--- config.mk ---
export PLATFORM = ihp-sg13g2
export DESIGN_NAME = dht11_transceiver
export DESIGN_NICKNAME = d
export VERILOG_FILES = /design/src/rtl/dht11_transceiver.sv
export SDC_FILE = /design/constraint.sdc
export NUM_CORES = 1
export LEC_CHECK = 0
export ABC_AREA = 0
export ABC_CLOCK_PERIOD_IN_PS = 4250
export BUFFER_PORTS_ARGS = -buffer_cell sg13g2_buf_2
export CAP_MARGIN = 20
export CORE_MARGIN = 20
export CORE_UTILIZATION = 45
export CTS_CLUSTER_SIZE = 7
export DETAILED_ROUTE_END_ITERATION = 8
export GPL_TIMING_DRIVEN = 1
export PLACE_DENSITY_LB_ADDON = 0.12
export SYNTH_ARGS = -nofsm -noshare
export SYNTH_HDL_FRONTEND = slang
export SYNTH_SLANG_ARGS = --single-unit
export TNS_END_PERCENT = 20
--- constraint.sdc ---
create_clock -name clock -period 4.25 [get_ports clock]
set_clock_uncertainty 0.05 [all_clocks]
set_input_delay 0.85 -clock clock [delete_from_list [all_inputs] [get_ports clock]]
set_output_delay 0.85 -clock clock [all_outputs]
set_load 0.02 [all_outputs]
--- src/rtl/dht11_transceiver.sv ---
// dht11_transceiver: single-wire host controller for DHT11-class sensors.
// Ports: clock, reset (async, active-high); start (1-cycle read request);
//   read_in (raw line level from pad); direction/send_out (pad drive control);
//   busy, done, error_code (0 ok, 1 no response, 2 bit timeout, 3 checksum);
//   hum_int, hum_dec, temp_int, temp_dec, checksum (last good frame bytes).
// Option: define CHECKSUM_CHECK_EN to reject frames whose checksum byte mismatches.
module dht11_transceiver #(
  parameter int CYCLES_PER_US = 50,
  parameter int START_LOW_US = 18000,
  parameter int BIT_THRESH_US = 50,
  parameter int TIMEOUT_US = 200
) (
  input  logic       clock,
  input  logic       reset,
  input  logic       start,
  input  logic       read_in,
  output logic       direction,
  output logic       send_out,
  output logic       busy,
  output logic       done,
  output logic [1:0] error_code,
  output logic [7:0] hum_int,
  output logic [7:0] hum_dec,
  output logic [7:0] temp_int,
  output logic [7:0] temp_dec,
  output logic [7:0] checksum
);
  localparam int PW = CYCLES_PER_US > 1 ? $clog2(CYCLES_PER_US) : 1;
  typedef enum logic [2:0] {IDLE, START_LOW, RELEASE, RESP_LOW, RESP_HIGH, BIT_LOW, BIT_HIGH, FINISH} state_t;
  state_t state, state_n;
  logic [PW-1:0] presc;
  logic [15:0] us, us_n;
  logic s1, s2, prev;
  logic [5:0] bit_cnt;
  logic [38:0] shreg;
  logic [39:0] frame;
  logic [1:0] err_n;
  logic tick, fall, rise, timeout, start_done, bit_v, sum_bad;
  assign tick = presc == PW'(CYCLES_PER_US - 1);
  assign us_n = (tick && us != 16'hffff) ? us + 16'd1 : us;
  // Limits compare against the post-increment count so a phase lasts exactly N us from entry.
  assign timeout = us_n >= 16'(TIMEOUT_US);
  assign start_done = us_n >= 16'(START_LOW_US);
  assign fall = prev & ~s2;
  assign rise = ~prev & s2;
  assign bit_v = us > 16'(BIT_THRESH_US);
  assign frame = {shreg, bit_v};
`ifdef CHECKSUM_CHECK_EN
  assign sum_bad = (frame[39:32] + frame[31:24] + frame[23:16] + frame[15:8]) != frame[7:0];
`else
  assign sum_bad = 1'b0;
`endif
  always_ff @(posedge clock or posedge reset)
    if (reset) state <= IDLE;
    else state <= state_n;
  always_comb begin
    state_n = state;
    err_n = 2'd0;
    direction = state == START_LOW;
    send_out = 1'b0;
    busy = state != IDLE && state != FINISH;
    done = state == FINISH;
    case (state)
      IDLE: state_n = start ? START_LOW : IDLE;
      START_LOW: state_n = start_done ? RELEASE : START_LOW;
      RELEASE: begin
        state_n = fall ? RESP_LOW : timeout ? FINISH : RELEASE;
        err_n = fall ? 2'd0 : 2'd1;
      end
      RESP_LOW: begin
        state_n = rise ? RESP_HIGH : timeout ? FINISH : RESP_LOW;
        err_n = rise ? 2'd0 : 2'd1;
      end
      RESP_HIGH: begin
        state_n = fall ? BIT_LOW : timeout ? FINISH : RESP_HIGH;
        err_n = fall ? 2'd0 : 2'd1;
      end
      BIT_LOW: begin
        state_n = rise ? BIT_HIGH : timeout ? FINISH : BIT_LOW;
        err_n = rise ? 2'd0 : 2'd2;
      end
      BIT_HIGH: begin
        state_n = fall ? (bit_cnt == 6'd39 ? FINISH : BIT_LOW) : timeout ? FINISH : BIT_HIGH;
        err_n = fall ? (sum_bad ? 2'd3 : 2'd0) : 2'd2;
      end
      FINISH: state_n = IDLE;
    endcase
  end
  always_ff @(posedge clock or posedge reset)
    if (reset) begin
      {s1, s2, prev} <= 3'b111;
      presc <= '0;
      us <= '0;
      bit_cnt <= '0;
      shreg <= '0;
      error_code <= '0;
      {hum_int, hum_dec, temp_int, temp_dec, checksum} <= '0;
    end else begin
      {s1, s2, prev} <= {read_in, s1, s2};
      presc <= (state_n != state || tick) ? '0 : presc + PW'(1);
      us <= state_n != state ? '0 : us_n;
      if (state == RESP_HIGH && fall) bit_cnt <= '0;
      if (state == BIT_HIGH && fall) begin
        shreg <= frame[38:0];
        bit_cnt <= bit_cnt + 6'd1;
      end
      if (state_n == FINISH) begin
        error_code <= err_n;
        if (err_n == 2'd0) {hum_int, hum_dec, temp_int, temp_dec, checksum} <= frame;
      end
    end
endmodule
; ---- Word level (Yosys, flattened, before mapping)
; Cells that the tools add are included.
[totals]
ff_bits = 115
output_inout_bits = 46
word_cells = 72
[op_classes]
add_sub_neg = 3
magnitude_cmp = 3
eq_ne = 13
mux = 24
bitwise = 4
n_reduce_logical = 11
[op_table]
columns = op, count
row1 = $mux 16, 2
row2 = $pmux 3 s8, 1
row3 = $mux 2, 9
row4 = $mux 6, 3
row5 = $add 16x1->16 const B, 1
row6 = $ge 16x15->1 const B, 1
row7 = $ge 16x8->1 const B, 1
row8 = $gt 16x6->1 const B, 1
row9 = $ne 16x16->1 const B, 1
row10 = $eq 3x3->1 const B, 5
row11 = $add 6x1->6 const B, 2
row12 = $eq 6x6->1 const B, 2
row13 = $mux 3, 4
row14 = $pmux 2 s4, 1
row15 = $eq 3x2->1 const B, 2
row16 = $logic_and 1x1->1, 4
row17 = $mux 1, 4
row18 = $eq 3x1->1 const B, 1
row19 = $logic_not 3->1, 1
row20 = $ne 3x3->1, 1
row21 = $ne 3x3->1 const B, 1
row22 = $reduce_bool 3->1, 1
row23 = $and 1x1->1, 2
row24 = $logic_not 2->1, 1
row25 = other kinds (5), 6

; ---- Depth between registers and ports, before layout
; Gate-level depths: netlist of the first run.
[logic_depth]
depth_word = 10
depth_mapped = 14
mapped_depth_nobuf = 8

; ---- Worst setup path after synthesis of the first run
; Ideal clock, no wire load.
[synth_timing]
kind = reg2reg
startpoint = reg us[0]
endpoint = reg checksum[0]
setup_time_ns = 0.122
arrival_time_ns = 1.718
setup_slack_ns = 2.360
stages_incl_launch_ff = 13
n_path_buf = 4
period_less_slack_ns = 1.890
cell_sequence = dfrbpq_1 -> and4_2 -> and4_2 -> and4_1 -> buf_4 -> o21ai_1 -> a221oi_1 -> or3_1 -> buf_4 -> nor2b_2 -> buf_8 -> buf_16 -> mux2_1
[synth_via]
elab_chain_len = 9
[synth_lines]
columns = element, line
row1 = from (decl), 32  ; logic [15:0] us, us_n;
row2 = from (signal assigned), 101  ; us <= state_n != state ? '0 : us_n;
row3 = "parallel branches: the longest is 2 deep, another holds $add 16x1->16", -
row4 = $mux 16 *, 40  ; assign us_n = (tick && us != 16'hffff) ? us + 16'd1 : us;
row5 = $ge 16x8->1, 42  ; assign timeout = us_n >= 16'(TIMEOUT_US);
row6 = "$mux 2, on equally long branches (2 in a row)", "79, 75"
row7 = $pmux 3 s8 *, 63  ; case (state)
row8 = net state_n[1], 30  ; state_t state, state_n;
row9 = $eq 3x3->1 *, 107  ; if (state_n == FINISH) begin
row10 = $reduce_and 2->1 (no source line) *, -
row11 = to (signal assigned), 109  ; if (err_n == 2'd0) {hum_int, hum_dec, temp_int, temp_dec, checksum} <= frame;
row12 = to (decl), 26  ; output logic [7:0] checksum
; Mark *: on every way through the listed nets, which the timed path passes.
; A chain may end at the register's enable or synchronous reset.

; ---- Worst setup path in the final report of the first run
[layout_timing]
startpoint = reg us[0]
endpoint = reg temp_int[1]
[layout_via]
elab_chain_len = 9
[layout_lines]
columns = element, line
row1 = "parallel branches: the longest is 2 deep, another holds $add 16x1->16", -
row2 = $mux 16 *, 40
row3 = $ge 16x8->1, 42
row4 = "$mux 1, or another cell as far along", 83  ; state_n = fall ? (bit_cnt == 6'd39 ? FINISH : BIT_LOW) : timeout ? FINISH : BIT_HIGH;
row5 = "$mux 2, or another cell as far along", 83
row6 = $pmux 3 s8 *, 63
row7 = $eq 3x3->1 *, 107
row8 = $reduce_and 2->1 (no source line) *, -
row9 = to (signal assigned), 109
row10 = to (decl), 24  ; output logic [7:0] temp_int,
; Mark *: on every way between the ends.

==> results of run 1 <==
registers in the layout, indices dropped and copies added (netlist names):
signal,flops
state,3
us,16
temp_dec,8
bit_cnt,6
error_code,2
s2,1
prev,1
checksum,8
s1,1
presc,6
temp_int,8
hum_dec,8
shreg,39
hum_int,8
where the power goes:
part / internal [W] / total, W / switching [W]
registers: 0.00146 / 0.00146 / 0.000000583
clock network: 0.00112 / 0.00156 / 0.000438
logic: 0.00000407 / 0.0000206 / 0.0000165
worst reg2reg max path, delay by kind of cell (launching register included):
kind	cells	stage delay, ns
AOI/OAI and AO/OA	2	0.37
and+or+nand+nor	5	1.06
muxes	1	0.21
DFF	1	0.22
buffers and inverters	2	0.49
cells in the mapped netlist (all sizes together), types with 6 or more instances:
cell	instances	share of area (%)
nand2	24	2.0
xor2	7	1.1
nand3	9	0.86
dfrbpq	115	59
xnor2	10	1.5
o21ai	14	1.3
and2	18	1.7
inv	17	0.97
buf	26	4.9
nor2b	6	0.61
mux2	82	16
a221oi	6	0.92
nor3	8	0.76
nand2b	9	0.86
a21oi	14	1.4
nor2	17	1.3
routing by layer:
metal	GRT usage (%)	up-vias	routed length (um)
Metal1	-	1783	-
Metal2	13.9	1549	7380
Metal3	9.92	29	6780
Metal4	0	0	107
Metal5	0	-	0
logic make-up after synthesis:
logic type                share of synthesized area [%]
buffers and inverters                              5.86
xor gates and xnor gates                           2.59
AOI/OAI and AO/OA                                  4.44
muxes                                              15.6
DFF                                                59.2
other                                            0.0763
and+or+nand+nor                                    12.2
cell type report:
cell class	count	share of cell area (%)
flip-flops and latches	115	49.7
multi-input cells	261	29.3
tie cells	1	0.0641
clock buffers	49	13.3
inverters	17	0.817
clock inverters	13	0.625
repair buffers	85	6.22
path summary, 6_finish.rpt:
check | start | end | slack [ns]
min in group asynchronous | reset | bit_cnt[3] | 0.78
hold reg to reg | s1 | s2 | 0.15
hold / removal | s1 | s2 | 0.15
setup / recovery | us[0] | temp_int[1] | 1.72
max in group asynchronous | reset | us[0] | 2.35
setup reg to reg | us[0] | temp_int[1] | 1.72
stage by stage:
step	hold slack (ns)	worst slack, ns
global route	0.154	1.44
floorplan	0.134	1.17
finish	0.148	1.72
global placement	0.139	1.81
detailed placement	0.145	1.70
CTS	0.154	1.69
cell usage in the layout, fill, tap and decap left out, types with 5 or more instances in the layout:
master / Yosys / final
nor2b_1: 5 / 5
inv_1: 17 / 30
nand3_1: 9 / 9
buf_16: 4 / 16
mux2_1: 82 / 82
nand2_1: 20 / 20
xnor2_1: 10 / 10
a21oi_1: 12 / 12
a221oi_1: 6 / 6
nor3_1: 8 / 8
and2_1: 18 / 18
dfrbpq_1: 115 / 115
nand4_1: 5 / 5
buf_2: 3 / 48
buf_8: 5 / 33
nor2_1: 17 / 17
nand2b_1: 9 / 9
buf_1: 9 / 37
o21ai_1: 14 / 14
xor2_1: 7 / 7
==> flow_metrics.py, run 1 <==
metrics = {
    "run_status": {
        "status": "finished, violations left",
        "violations": "fanout limit",
    },
    "die": {
        "dieArea_mm2": 0.0344,
        "die_w_um": 185,
        "io_pins": 50,
        "rows": 37,
        "core_mm2": 0.0203,
        "start_util_pct": 46.9,
        "taps": 0,
        "fp.dieH_um": 185,
    },
    "cells_and_area": {
        "drive_above_1_share_pct": 19.8,
        "antenna-diode-count": 0,
        "area_growth_pct": 19.1,
        "fillers": 1039,
        "instances_no_fill": 541,
        "multi_input_area_mm2": 0.00331,
        "fin_util_pct": 55.9,
        "nets": 534,
        "stdcell_area_mm2": 0.0113,
        "regArea_mm2": 0.00563,
    },
    "timing": {
        "post-route-period-util_pct": 59.5,
        "finalMaxSlewViolations": 0,
        "drv_fanout": 1,
        "hold_viol": 0,
        "worst_pin_slew_ns": 0.409,
        "max_slew_margin_pct": 83.7,
        "rsz0062_at_grt": "no",
        "min_period_ns": 2.53,
        "fin_tns_setup_ns": 0,
        "setup_viol": 0,
        "fmax_ghz": 0.396,
    },
    "cts": {
        "holdBufCountCts": 0,
        "clkSinkCount": 115,
        "cts_tree": "built",
        "htree_levels": 5,
        "cts_buffers": 49,
        "cts_resized": 0,
        "clk_latency_ns": 0.36,
        "clkTransAtPathRegs_ns": 0.03,
        "root_buffer": "buf_8",
        "post-cts-setup-buffers": 0,
        "clockBufferDepth": 3,
    },
    "logic_synthesis": {
        "syn_area_mm2": 0.00951,
        "synth_flop_cell": "dfrbpq_1",
        "avgSynthCellArea_um2": 22.6,
        "syn_nets": 424,
        "syn_inst": 420,
        "ys_seq_area_share_pct": 59.2,
        "synth_seq_cells": 115,
        "yosys_warnings": 1,
        "synth.distinct_cells": 36,
    },
    "placement": {
        "dp_hpwl_um": 10000,
        "place_area_mm2": 0.00975,
        "gp_congestion": 0.479,
        "placed_cells": 479,
        "portBuffers": 48,
    },
    "critical_path": {
        "cpLargestDelayFamily": "simple AND/OR/NAND/NOR gates",
        "cp_slowest_stage_delay_ns": 0.31,
        "crit_cells": 10,
        "endpoint_kind": "flip-flop",
        "path_max_fanout": 8,
        "cp.required_ns": 4.44,
        "slowest_stage": "nand4_1",
        "path_cells": "and4_2 > nand4_1 > nor2_1 > a221oi_1 > o21ai_1 > or3_1 > nor2b_2 > buf_1 > buf_1 > mux2_1",
        "rr_worst_depth": 10,
        "arrival_ns": 2.71,
        "cp-start-kind": "flip-flop",
        "path_class": "flip-flop to flip-flop",
        "crit_top_cell": "buf_1",
        "path_buf_inv": 2,
    },
    "detailed_routing": {
        "antenna_left": 0,
        "drc_errors": 0,
        "wl_per_cell_um": 26.4,
        "detail_route.first_pass.iterations": 4,
        "routed_wl_um": 14300,
        "vias_per_cell": 6.21,
        "drt_iter0_markers": 91,
        "vias": 3361,
    },
    "pwr": {
        "power.leakage_nw": 648,
        "power_w": 0.00304,
        "vdd.ir_drop.worst_mv": 3.19,
        "power-per-cell-area_mw_per_mm2": 269,
    },
    "grt": {
        "grt_pass1_vias": 3658,
        "antenna_found_initial": 0,
        "grt.total_usage_pct": 5.85,
        "grt_pass1_wl_um": 23500,
        "grt_max_degree": 17,
        "overflow": 0,
    },
    "min_path": {
        "hold_depth": 0,
        "hold_class": "flip-flop to flip-flop",
    },
    "run": {
        "cap_violations": 0,
    },
}
(Power assumes the default switching activity.)
==> run 2, diff against run 1 <==
- ABC_AREA: 0 -> 1
- ABC_CLOCK_PERIOD_IN_PS: 4250 -> 2300
- clock period: 4.25 -> 2.3 ns (I/O delays scaled with it)
==> run 2 against run 1 <==
  * The run still ends with fanout limit unresolved
  * Non-clock buffer count is 55 higher
  * Die area is 3.6% higher
  * Cell count is 31% higher
  * Sequential power is 85% higher
  * Sequential share of layout area is 4.5 points lower
  * First-iteration DRC count is 110% higher
  * Routed wire length is 19% higher
  * Count of clock-buffer cells in the layout stayed put
  * Critical path depth is 11 higher
  * Largest power group unchanged
==> flow_metrics.py, run 2 <==
metrics = {
    "timing": {
        "setup_slack_ns": 0.0445,
        "max_slew_margin_pct": 81.4,
        "fin_hold_ws_ns": 0.140,
        "post-route-period-util_pct": 98.1,
        "drv_fanout": 1,
        "setup_viol": 0,
        "hold_viol": 0,
        "rsz0062_at_grt": "yes",
        "worst_pin_slew_ns": 0.466,
        "fmax_ghz": 0.443,
        "finalMaxSlewViolations": 0,
        "min_period_ns": 2.26,
    },
    "cells_and_area": {
        "top_regs": "shreg: 39 flops, us: 16 flops",
        "most-common-layout-cells": "115 x dfrbpq_1, 71 x nand2_1, 67 x buf_1",
        "fillers": 1095,
        "top_register": "shreg",
        "largest_reg_flops": 39,
        "nets": 703,
        "area_growth_pct": 25.2,
        "layout_commonest_cell": "dfrbpq_1",
        "drive_above_1_share_pct": 28.7,
        "antenna-diode-count": 0,
    },
    "logic_synthesis": {
        "synth_flop_cell": "dfrbpq_1",
        "syn_nets": 543,
        "synth_common_cells": "115 x dfrbpq_1, 78 x nand2_1, 51 x nand2_2, 45 x nand4_1, 39 x inv_1",
        "syn_inst": 539,
        "ys_seq_area_share_pct": 56.6,
        "synthTopCellsByArea": "dfrbpq_1 57%, mux2_1 6.4%, nand2_1 5.7%",
        "synth_area_leader_cell": "dfrbpq_1",
        "avgSynthCellArea_um2": 18.5,
        "synth_top_area_share_pct": 56.6,
        "yosysMostFrequentCell": "dfrbpq_1",
        "synth.distinct_cells": 31,
        "yosys_warnings": 1,
        "synth_seq_cells": 115,
        "syn_area_mm2": 0.00995,
    },
    "run_status": {
        "violations": "fanout limit",
        "status": "finished, violations left",
    },
    "placement": {
        "dp_hpwl_um": 12400,
        "preCtsSetupSlack_ns": 0.00697,
        "gp_congestion": 0.478,
        "portBuffers": 48,
    },
    "cts": {
        "clkTransAtPathRegs_ns": 0.02,
        "holdBufCountCts": 0,
        "root_buffer": "buf_8",
        "htree_levels": 5,
        "cts_tree": "built",
        "clkSinkCount": 115,
        "clk_latency_ns": 0.36,
        "clockBufferDepth": 3,
        "cts_buffers": 49,
    },
    "detailed_routing": {
        "vias_per_cell": 5.83,
        "drt_iter0_markers": 192,
        "wl_metal3_um": 7390,
        "antenna_left": 0,
        "metal4WireLength_um": 391,
        "detail_route.first_pass.iterations": 4,
        "routed_wl_um": 16900,
        "drc_errors": 0,
        "vias": 4138,
        "metal2_length_um": 9170,
        "wl_per_cell_um": 23.9,
    },
    "pwr": {
        "vdd.ir_drop.worst_mv": 7.76,
        "power.leakage_nw": 651,
        "power-per-cell-area_mw_per_mm2": 450,
        "power_w": 0.00560,
    },
    "critical_path": {
        "cp-start-kind": "flip-flop",
        "path_class": "flip-flop to flip-flop",
        "cp.required_ns": 2.49,
        "endpoint_kind": "flip-flop",
        "arrival_ns": 2.44,
        "path_max_fanout": 8,
    },
    "grt": {
        "antenna_found_initial": 0,
        "grt_pass1_wl_um": 27200,
        "grt.total_usage_pct": 6.49,
        "grt_max_degree": 17,
        "overflow": 0,
        "grt_pass1_vias": 4405,
    },
    "die": {
        "taps": 0,
        "core_mm2": 0.0213,
        "start_util_pct": 46.7,
        "dieArea_mm2": 0.0356,
        "io_pins": 50,
        "fp.dieH_um": 189,
        "die_w_um": 189,
        "rows": 38,
    },
    "min_path": {
        "hold_class": "flip-flop to flip-flop",
    },
    "run": {
        "cap_violations": 0,
    },
}
-- run 2: cell count changes after synthesis, sizes merged, moves of 7 or more --
cell	before	now
nand2	24	129
mux2	82	35
nand4	5	45
inv	17	43
nor3	8	28
and2	18	0
nor2	17	31
nand3	9	17
o21ai	14	7
-- run 2: metrics by stage --
step / instance area, um2 / setup TNS [ns] / cells / utilization, %
finish: 12500 / 0 / 710 / 58.5
global route: 12500 / -7.50 / 710 / 58.5
CTS: 12200 / 0 / 696 / 57.3
detailed placement: 10600 / 0 / 634 / 49.9
global placement: 10600 / 0 / 634 / 49.9
floorplan: 9950 / 0 / 539 / -
-- run 2: path summary, 6_finish.rpt --
check	startpoint	endpoint	slack (ns)	depth (start not counted)
max	presc[1]	checksum[4]	0.04	21
min	s1	s2	0.14	0
max reg2reg	presc[1]	checksum[4]	0.04	21
min reg2reg	s1	s2	0.14	0
max in group asynchronous	reset	hum_dec[2]	1.26	5
min in group asynchronous	reset	shreg[10]	0.31	2
-- run 2: area by class of cell --
cell class / instances / area (um2) / area share, %
Clock buffer: 49 / 1500 / 12.1
Clock inverter: 13 / 70.8 / 0.568
Inverter: 43 / 247 / 1.98
Multi-Input combinational cell: 349 / 3710 / 29.8
Sequential cell: 115 / 5630 / 45.2
Tie cell: 1 / 7.26 / 0.0583
Timing Repair Buffer: 140 / 1290 / 10.3
-- run 2: repair_timing --
| item | 4_1_cts | 5_1_grt |
|---|---|---|
| pin swaps | 0 | 10 |
| gates resized for setup | 1 | 30 |
| endpoints found under the setup margin | 1 | 63 |
| setup buffers | 0 | 14 |
-- run 2: cells by family (layout without fill, tap and decap cells) --
group                  Yosys count  in the layout  share of synthesized area [%]
AND/OR/NAND/NOR                277            277                           25.9
flip-flops                     115            115                           56.6
multiplexers                    35             35                           6.38
AO/OA/AOI/OAI                   23             23                           2.15
XOR/XNOR                        14             14                           2.04
buffers and inverters           74            245                           6.84
other                            1              1                         0.0730
-- run 2: report_power, final --
group | internal, W | switching, W
registers | 0.00270 | 0.000000609
logic | 0.00000953 | 0.0000311
clock network | 0.00207 | 0.000783
total | 0.00478 | 0.000815
-- run 2: worst max-delay path, cell delays in order (launching register included) --
cell and delay (ns):
dfrbpq_1 0.17, nand2b_1 0.10, nor4_2 0.22, buf_1 0.13, nand4_1 0.14, nand2b_1 0.08
nand2_1 0.12, nand2_1 0.06, nand2_1 0.05, nand2_1 0.03, nand2_1 0.05, nand2_1 0.04
nand2_1 0.06, nand2_1 0.06, nand3_1 0.08, nor2b_2 0.12, nor2_2 0.08, buf_4 0.12
buf_4 0.11, buf_1 0.09, nand4_1 0.11, nand2_1 0.06
-- run 2: layer usage --
layer / share of wire [%] / vias up / track usage [%]
Metal5: 0.0059 / - / 0
Metal4: 2.3 / 2 / 0
Metal3: 44 / 74 / 10.4
Metal2: 54 / 1829 / 16.3
Metal1: - / 2233 / -
